[config.mk]
export PLATFORM = ihp-sg13g2
export DESIGN_NAME = pipeline_hazard_ctrl
export DESIGN_NICKNAME = d
export VERILOG_FILES = /design/src/rtl/pipeline_ctrl_pkg.sv /design/src/rtl/hazard_scoreboard.sv /design/src/rtl/pipeline_hazard_ctrl.sv
export SDC_FILE = /design/constraint.sdc
export NUM_CORES = 1
export LEC_CHECK = 0
export ABC_AREA = 0
export BUFFER_PORTS_ARGS = -buffer_cell sg13g2_buf_4
export CAP_MARGIN = 10
export CORE_MARGIN = 20
export CORE_UTILIZATION = 55
export DETAILED_ROUTE_END_ITERATION = 7
export PLACE_DENSITY = 0.77
export SLEW_MARGIN = 30
export SYNTH_ARGS = -nofsm -noshare
export SYNTH_HDL_FRONTEND = slang
export SYNTH_HIERARCHICAL = 1
export SYNTH_SLANG_ARGS = --single-unit
[constraint.sdc]
create_clock -name clk -period 1.55 [get_ports clk]
set_input_delay 0.0775 -clock clk [delete_from_list [all_inputs] [get_ports clk]]
set_output_delay 0.0775 -clock clk [all_outputs]
set_load 0.02 [all_outputs]
[src/rtl/pipeline_ctrl_pkg.sv]
// rtl/pipeline_ctrl_pkg.sv - shared types and helpers for the pipeline hazard/forwarding control
package pipeline_ctrl_pkg;

    // Widest register address the scoreboard entry can hold; REG_ADDR_W must not exceed it.
    localparam int SB_ADDR_W_MAX = 8;

    localparam int FWD_RF = 0;

    typedef struct packed {
        logic                     valid;
        logic                     wb_en;
        logic [SB_ADDR_W_MAX-1:0] dest;
        logic                     mem_read;
    } sb_entry_t;

    function automatic int sel_w(input int depth);
        return $clog2(depth + 1);
    endfunction

endpackage

[src/rtl/hazard_scoreboard.sv]
// rtl/hazard_scoreboard.sv - shift register of in-flight writebacks, entry 0 = EXE
module hazard_scoreboard
    import pipeline_ctrl_pkg::*;
#(
    parameter int DEPTH = 3
) (
    input  logic                  clk,
    input  logic                  rst,
    input  logic                  hold,
    input  sb_entry_t             in_entry,
    output sb_entry_t [DEPTH-1:0] entries
);

    always_ff @(posedge clk) begin
        if (rst) begin
            entries <= '0;
        end else if (!hold) begin
            entries[0] <= in_entry;
            for (int k = 1; k < DEPTH; k++) begin
                entries[k] <= entries[k-1];
            end
        end
    end

endmodule

[src/rtl/pipeline_hazard_ctrl.sv]
// rtl/pipeline_hazard_ctrl.sv - hazard detection, forwarding selects and stall statistics
module pipeline_hazard_ctrl
    import pipeline_ctrl_pkg::*;
#(
    parameter int REG_ADDR_W = 4,
    parameter int DEPTH      = 3,
    parameter int NUM_SRC    = 2,
    parameter int CNT_W      = 16,
    parameter int SEL_W      = sel_w(DEPTH)
) (
    input  logic                             clk,
    input  logic                             rst,
    input  logic                             en_forwarding,
    input  logic                             id_valid,
    input  logic [NUM_SRC*REG_ADDR_W-1:0]    id_src_addr,
    input  logic [NUM_SRC-1:0]               id_src_used,
    input  logic                             id_wb_en,
    input  logic [REG_ADDR_W-1:0]            id_wb_dest,
    input  logic                             id_mem_read,
    input  logic                             branch_taken,
    input  logic                             mem_ready,
    input  logic                             stat_clr,
    output logic                             stall,
    output logic                             flush,
    output logic                             freeze,
    output logic [NUM_SRC*SEL_W-1:0]         fwd_sel,
    output logic [CNT_W-1:0]                 stall_count
);

    localparam logic [CNT_W-1:0] CNT_MAX = '1;

    sb_entry_t [DEPTH-1:0]           sb;
    sb_entry_t                       issue;
    logic [NUM_SRC-1:0][DEPTH-1:0]   match;
    logic                            hazard;

    hazard_scoreboard #(.DEPTH(DEPTH)) u_scoreboard (
        .clk      (clk),
        .rst      (rst),
        .hold     (freeze),
        .in_entry (issue),
        .entries  (sb)
    );

    always_comb begin
        match = '0;
        for (int s = 0; s < NUM_SRC; s++) begin
            for (int k = 0; k < DEPTH; k++) begin
                match[s][k] = sb[k].valid & sb[k].wb_en & id_src_used[s] & id_valid &
                    (sb[k].dest == SB_ADDR_W_MAX'(id_src_addr[s*REG_ADDR_W +: REG_ADDR_W]));
            end
        end
    end

    // Scan from oldest to youngest so the youngest matching entry wins the select.
    always_comb begin
        hazard  = 1'b0;
        fwd_sel = '0;
        for (int s = 0; s < NUM_SRC; s++) begin
            if (en_forwarding) begin
                if (match[s][0] && sb[0].mem_read) begin
                    hazard = 1'b1;
                end
                for (int k = DEPTH - 1; k >= 0; k--) begin
                    if (match[s][k]) begin
                        fwd_sel[s*SEL_W +: SEL_W] = SEL_W'(k + 1);
                    end
                end
            end else begin
                for (int k = 0; k < DEPTH - 1; k++) begin
                    if (match[s][k]) begin
                        hazard = 1'b1;
                    end
                end
            end
        end
    end

    assign flush  = branch_taken;
    assign stall  = hazard & ~branch_taken;
    assign freeze = ~mem_ready;

    always_comb begin
        issue          = '0;
        issue.valid    = id_valid & ~stall & ~flush;
        issue.wb_en    = id_wb_en;
        issue.dest     = SB_ADDR_W_MAX'(id_wb_dest);
        issue.mem_read = id_mem_read;
    end

    always_ff @(posedge clk) begin
        if (rst || stat_clr) begin
            stall_count <= '0;
        end else if (stall && !freeze && stall_count != CNT_MAX) begin
            stall_count <= stall_count + 1'b1;
        end
    end

endmodule

==> flow_summary.ini, run 1 <==
[sta]
setup_viol = 0
finalWorstSetupSlack_ns = 0.0799
hold_viol_final = 0
skew_ns = 0.00386
timing.hold.ws_ns = 0.0227
fin_setup_tns_ns = 0
min_period_ns = 1.47
slew_violations = 0
slew_headroom_pct = 89.6
fmax_mhz = 680
drv_fanout = 0
worst_pin_slew_ns = 0.260
post-route-period-util_pct = 94.8

[floorplanning]
io_pins = 46
die_area_sq_um = 18600
tap_cells = 0
die_h_um = 136
coreArea_sq_um = 8710
die_w_um = 136
fp-row-count = 24
start_util_pct = 58.7

[layout]
area_delta_synth_final_pct = 20.9
diodes = 0
final_common_cell = buf_4
nNetsFinal = 455
final_cell_area_sq_um = 6180
final_cell_mix = buf_4 (54), dfrbpq_1 (47), tiehi (47)
drive_above_1_share_pct = 19.0

[drt]
drtIter0Drc = 115
wl_metal2_um = 4890
firstDrtPassIters = 4
wl_metal4_um = 176
wire_per_inst_um = 20.4
antenna_left = 0
vias = 2311
avgViaCountPerCell = 5.36
wl_um = 8770
route.detailed.drc = 0
metal3_wirelength_um = 3710

[global_routing]
grt_pass1_wl_um = 14200
grt_max_degree = 9
antenna_found_initial = 0
overflow = 0
first_global_vias = 2380
grt_usage_pct = 6.88

[power]
power_switching_uw = 372
clock_power_share_pct = 20.6
ir_worst_vdd_mv = 3.55
power_density_nw_per_um2 = 378
p_leak_uw = 0.188
power_uw = 2330
seq_power_share_pct = 71.9
p_int_uw = 1960
p_comb_share_pct = 7.5
swShare_pct = 15.9

[hold_path]
holdCritStartpoint = id_wb_dest[0]
whs_endpoint = u_scoreboard/entries[1]
hold_class = input port to flop
worstHoldPathCells = 3

[setup_path]
timing.rr.end = stall_count[8]
critPathRequiredTime_ns = 1.67
crit_fanout = 5
cp-start-kind = flop
cp.arrival_ns = 1.59
crit_type = flop to flop
r2r_setup_slack_ns = 0.08
reg2reg_depth = 8
r2r-start = u_scoreboard/entries[14]
endpoint_kind = flop

[yosys]
netlist_instances = 318
syn_avg_cell_area_sq_um = 16.1
synth.cell_area_sq_um = 5110
synth-warning-count = 4

[place]
place_congestion = 0.464
port_buffers = 45
place_ws_ns = 0.0212
place_area_sq_um = 6020
dp_hpwl_um = 7160

[clock_tree]
cts_sinks = 47
clk_pin_slew_worst_paths_ns = 0.05
clock-root-buffer = buf_4
cts_tree = done
ctsHtreeMaxLevel = 3
clockBufferDepth = 2
numCtsBuffers = 9
insertion_delay_ns = 0.23

[flow_run]
cap_violations = 0

[status]
outcome = completed
[critical path, cell delays in order, from the launching register on]
cell,delay [ns]
dfrbpq_1,0.22
xor2_1,0.12
nor3_2,0.13
a22oi_1,0.16
nor4_2,0.15
o21ai_1,0.19
buf_1,0.11
nor3_1,0.10
mux2_1,0.19
[how the worst max path moves through the flow]
stage                             start         endpoint  slack (ns)
2_1_floorplan            stall_count[1]  stall_count[13]        0.22
3_3_place_gp   u_scoreboard/entries[13]   stall_count[1]        0.08
3_5_place_dp   u_scoreboard/entries[14]   stall_count[2]        0.02
4_1_cts        u_scoreboard/entries[14]   stall_count[2]       0.006
5_1_grt        u_scoreboard/entries[13]   stall_count[2]       -0.02
6_report       u_scoreboard/entries[14]   stall_count[8]        0.08
[flip-flops by register name, indices dropped and copies added, names as in the netlist]
name / count
stall_count: 16
u_scoreboard/entries: 31
[power groups by stage]
stage / clock network [uW] / logic (uW) / registers (uW)
finish: 481 / 175 / 1680
floorplan: 0 / 126 / 1700
CTS: 495 / 172 / 1680
detailed placement: 0 / 172 / 1700
global placement: 0 / 168 / 1700
global route: 537 / 192 / 1680
[stage by stage]
step | utilization (%) | instances
3_5_place_dp | 69.1 | 418
6_report | 71.0 | 431
5_1_grt | 71.0 | 431
2_1_floorplan | - | 366
3_3_place_gp | 69.1 | 418
4_1_cts | 70.6 | 428
[timing repair]
item,in CTS,in global routing
gates resized for setup,0,1
endpoints found under the setup margin,0,8
hold endpoints to repair,0,0
setup buffers,0,3
hold buffers,0,0
[cell type report]
cell class	instances	area, sq um
fillers	434	2530
multi-input cells	243	2480
flip-flops and latches	47	2300
repair buffers	70	835
tie cells	51	370
clock buffers	9	131
inverters	10	54.4
clock inverters	1	5.44
[layer usage]
layer | vias up | GRT usage, % | part of all wire [%]
Metal1 | 1285 | - | -
Metal2 | 992 | 18.0 | 56
Metal3 | 34 | 10.4 | 42
Metal4 | 0 | 0 | 2.0
Metal5 | - | 0 | 0
No activity file was read; power rests on OpenSTA's default activity.
==> run 2, diff against run 1 <==
--- a/config.mk
+++ b/config.mk
@@ -10,6 +10,7 @@
 export CAP_MARGIN = 10
 export CORE_MARGIN = 20
 export CORE_UTILIZATION = 55
+export CTS_BUF_LIST = sg13g2_buf_16
 export DETAILED_ROUTE_END_ITERATION = 7
 export PLACE_DENSITY = 0.77
 export SLEW_MARGIN = 30
==> flow_summary.ini, run 2 (same netlist as run 1, synthesis figures left out) <==
[power]
power_switching_uw = 473
p_comb_share_pct = 5.7
power_density_nw_per_um2 = 476
ir_worst_vdd_mv = 3.93
power_uw = 3070
seq_power_share_pct = 54.9
p_int_uw = 2600
p_leak_uw = 0.183
clock_power_share_pct = 39.4
swShare_pct = 15.4

[sta]
skew_ns = 0.00591
drv_fanout = 0
slew_headroom_pct = 90.3
worst_pin_slew_ns = 0.243
min_period_ns = 1.43
rsz0062_at_grt = no
fmax_mhz = 699
slew_violations = 0
post-route-period-util_pct = 92.3
fin_setup_tns_ns = 0
hold_viol_final = 0
setup_viol = 0

[setup_path]
reg2reg_depth = 9
critPathRequiredTime_ns = 1.59
cp.arrival_ns = 1.47
cp-start-kind = flop
cp-startpoint = u_scoreboard/entries[14]
timing.rr.end = stall_count[2]
worstSetupEndpoint = stall_count[2]
r2r_setup_slack_ns = 0.12
endpoint_kind = flop
r2r-start = u_scoreboard/entries[14]
crit_type = flop to flop
crit_fanout = 5

[clock_tree]
numCtsBuffers = 9
hold_buffers = 0
cts_tree = done
clockBufferDepth = 2
insertion_delay_ns = 0.17
clock-root-buffer = buf_16
cts_sinks = 47
ctsHtreeMaxLevel = 3
clk_pin_slew_worst_paths_ns = 0.02

[floorplanning]
start_util_pct = 58.7
die_area_sq_um = 18600
io_pins = 46
die_h_um = 136
die_w_um = 136
coreArea_sq_um = 8710
fp-row-count = 24
tap_cells = 0

[drt]
avgViaCountPerCell = 5.51
vias = 2369
wire_per_inst_um = 21.3
route.detailed.drc = 0
firstDrtPassIters = 4
antenna_left = 0
drtIter0Drc = 137
wl_um = 9170

[global_routing]
grt_pass1_wl_um = 14800
first_global_vias = 2442
antenna_found_initial = 0
grt_usage_pct = 7.14
grt_max_degree = 9
overflow = 0

[place]
place_congestion = 0.464
place_area_sq_um = 6020
port_buffers = 45
dp_hpwl_um = 7160

[status]
outcome = completed

[layout]
fin_util_pct = 74.3
largest_register_ffs = 31
reg_top3 = u_scoreboard/entries x31, stall_count x16
drive_above_1_share_pct = 19.5
area_delta_synth_final_pct = 26.5
nNetsFinal = 454
final_cell_area_sq_um = 6470
final_cell_mix = buf_4 (47), dfrbpq_1 (47), tiehi (47)
diodes = 0
largest-register = u_scoreboard/entries

[flow_run]
cap_violations = 0

[hold_path]
hold_class = input port to flop
## run 2: cell types whose count changed in the layout (fill, tap and decap cells not counted), sizes merged
cell and change:
buf -1
## run 2: routing by layer
layer   GRT usage, %  wire length, um  share of wire [%]
Metal2          19.4             5280                 58
Metal3          10.3             3730                 41
Metal4             0              154                1.7
Metal5             0                0                  0
## run 2: area by class of cell
| class | instances | area, sq um |
|---|---|---|
| Clock buffer | 9 | 408 |
| Clock inverter | 1 | 5.44 |
| Fill cell | 395 | 2240 |
| Inverter | 10 | 54.4 |
| Multi-Input combinational cell | 243 | 2480 |
| Sequential cell | 47 | 2300 |
| Tie cell | 51 | 370 |
| Timing Repair Buffer | 69 | 842 |
## run 2: timing repair
item / CTS / global route
endpoints found under the setup margin: 1 / 5
pin swaps: 1 / 0
setup buffers: 2 / 0
gates resized for setup: 0 / 1
## run 2: worst min-delay path by stage
stage,start,end,slack (ns),cells past startpoint
finish,id_wb_dest[0],u_scoreboard/entries[1],0.09,3
global route,id_wb_dest[0],u_scoreboard/entries[1],0.08,3
CTS,id_wb_dest[0],u_scoreboard/entries[1],0.09,3
detailed placement,id_wb_en,u_scoreboard/entries[9],0.26,3
global placement,id_wb_dest[0],u_scoreboard/entries[1],0.26,3
floorplan,id_mem_read,u_scoreboard/entries[0],0.19,2
## run 2: stage by stage
step           hold slack [ns]  instances  setup WS (ns)
3_3_place_gp             0.258        418         0.0799
5_1_grt                 0.0798        430        0.00526
2_1_floorplan            0.189        366          0.216
6_report                0.0928        430          0.120
3_5_place_dp             0.264        418         0.0212
4_1_cts                 0.0885        430          0.105
## run 2: power by group through the flow
stage	logic, uW	registers [uW]	clock network, uW
2_1_floorplan	126	1700	0
3_3_place_gp	168	1700	0
3_5_place_dp	172	1700	0
4_1_cts	173	1690	1230
5_1_grt	192	1690	1270
6_report	175	1690	1210
## run 2: critical path, cell delays in order, from the launching register on
cell and delay [ns]:
dfrbpq_1 0.21, xor2_1 0.13, nor3_2 0.12, a22oi_1 0.15, nor4_2 0.15, o21ai_1 0.09, buf_4 0.10, buf_1 0.11
or3_1 0.16, a21oi_2 0.07
==> run 3, diff against run 2 <==
--- a/config.mk
+++ b/config.mk
@@ -9,10 +9,9 @@
 export BUFFER_PORTS_ARGS = -buffer_cell sg13g2_buf_4
 export CAP_MARGIN = 10
 export CORE_MARGIN = 20
-export CORE_UTILIZATION = 55
+export CORE_UTILIZATION = 30
 export CTS_BUF_LIST = sg13g2_buf_16
 export DETAILED_ROUTE_END_ITERATION = 7
-export PLACE_DENSITY = 0.77
 export SLEW_MARGIN = 30
 export SYNTH_ARGS = -nofsm -noshare
 export SYNTH_HDL_FRONTEND = slang
==> flow_summary.ini, run 3 (same netlist as run 1, synthesis figures left out) <==
[hold_path]
hold_class = input port to flop

[setup_path]
critPathTopFamily = simple AND/OR/NAND/NOR gates
critPathRequiredTime_ns = 1.59
path_buf_inv = 1
crit_fanout = 4
critPathMaxStageDelay_ns = 0.21
cp-start-kind = flop
endpoint_kind = flop
cp_slowest_cell = dfrbpq_1
cp.arrival_ns = 1.48
crit_type = flop to flop
path_cells = xor2_1 -> nor3_2 -> a22oi_1 -> nor4_2 -> o21ai_1 -> buf_1 -> nor3_1 -> mux2_1

[global_routing]
grt_max_degree = 9
grt_usage_pct = 4.66
antenna_found_initial = 0
grt_pass1_wl_um = 15100
overflow = 0
first_global_vias = 2397

[floorplanning]
die_h_um = 171
io_pins = 46
die_area_sq_um = 29100
start_util_pct = 31.5
tap_cells = 0
fp-row-count = 33
die_w_um = 171
coreArea_sq_um = 16200

[sta]
fmax_mhz = 694
rsz0062_at_grt = yes
drv_fanout = 0
timing.hold.ws_ns = 0.0953
post-route-period-util_pct = 93.0
setup_viol = 0
skew_ns = 0.00240
finalWorstSetupSlack_ns = 0.109
worst_pin_slew_ns = 0.242
slew_violations = 0
slew_headroom_pct = 90.4
hold_viol_final = 0
fin_setup_tns_ns = 0
min_period_ns = 1.44

[drt]
avgViaCountPerCell = 5.47
drtIter0Drc = 109
firstDrtPassIters = 4
wl_um = 9640
wl_metal2_um = 5180
vias = 2359
route.detailed.drc = 0
antenna_left = 0
metal3_wirelength_um = 4300
wire_per_inst_um = 22.4
wl_metal4_um = 163

[place]
port_buffers = 45
place_congestion = 0.485
place_ws_ns = 0.0685
dp_hpwl_um = 7640
dp.cells = 417

[clock_tree]
clk_pin_slew_worst_paths_ns = 0.02
clock-root-buffer = buf_16
cts_tree = done
insertion_delay_ns = 0.16
ctsHtreeMaxLevel = 3
hold_buffers = 0
cts_sinks = 47
numCtsBuffers = 9
clockBufferDepth = 2

[power]
ir_worst_vdd_mv = 12.2
p_leak_uw = 0.643
power_uw = 3080
power_density_nw_per_um2 = 477

[layout]
diodes = 0
fin_cells = 431
drive_above_1_share_pct = 19.5
largest-register = u_scoreboard/entries
area_delta_synth_final_pct = 26.4
fillers = 1025
reg_top3 = u_scoreboard/entries x31, stall_count x16
final_cell_mix = dfrbpq_1 (47), tiehi (47), buf_4 (45)
largest_register_ffs = 31
nNetsFinal = 455

[status]
outcome = completed

[flow_run]
cap_violations = 0
-- run 3: timing repair --
item	4_1_cts	5_1_grt
resized for setup	0	2
endpoints found under the setup margin	0	7
setup buffers	0	4
-- run 3: worst min-delay path: stages --
cell and delay, ns:
buf_4 0.06, nand2b_1 0.03, a21oi_1 0.05
-- run 3: final timing paths --
path,from,end,slack [ns],cells past startpoint
min reg2reg,u_scoreboard/entries[31],u_scoreboard/entries[31],0.30,2
min,id_mem_read,u_scoreboard/entries[0],0.1,3
max reg2reg,u_scoreboard/entries[14],stall_count[8],0.11,8
max,u_scoreboard/entries[14],stall_count[8],0.11,8
-- run 3: cell type report --
class	count	area, sq um	share of cell area, %
tie	51	370	5.73
sequential	47	2300	35.6
timing repair buffer	70	838	13.0
multi-input combinational	243	2480	38.4
inverter	10	54.4	0.842
clock buffer	9	408	6.32
clock inverter	1	5.44	0.0842
-- run 3: through the flow --
stage / area [sq um] / utilization, %
2_1_floorplan: 5460 / -
3_3_place_gp: 6010 / 37.0
3_5_place_dp: 6010 / 37.0
4_1_cts: 6420 / 39.6
5_1_grt: 6460 / 39.8
6_report: 6460 / 39.8
-- run 3: per-layer routing --
layer   global-route usage, %  vias to the layer above  part of all wire, %
Metal1                      -                     1287                    -
Metal2                   11.6                     1034                   54
Metal3                   7.42                       38                   45
Metal4                 0.0790                        0                  1.7
Metal5                      0                        -                    0
-- run 3: where the power goes --
part / switching, uW / internal (uW) / total (uW)
sequential: 15.1 / 1670 / 1690
combinational: 92.1 / 82.3 / 174
clock: 372 / 845 / 1220
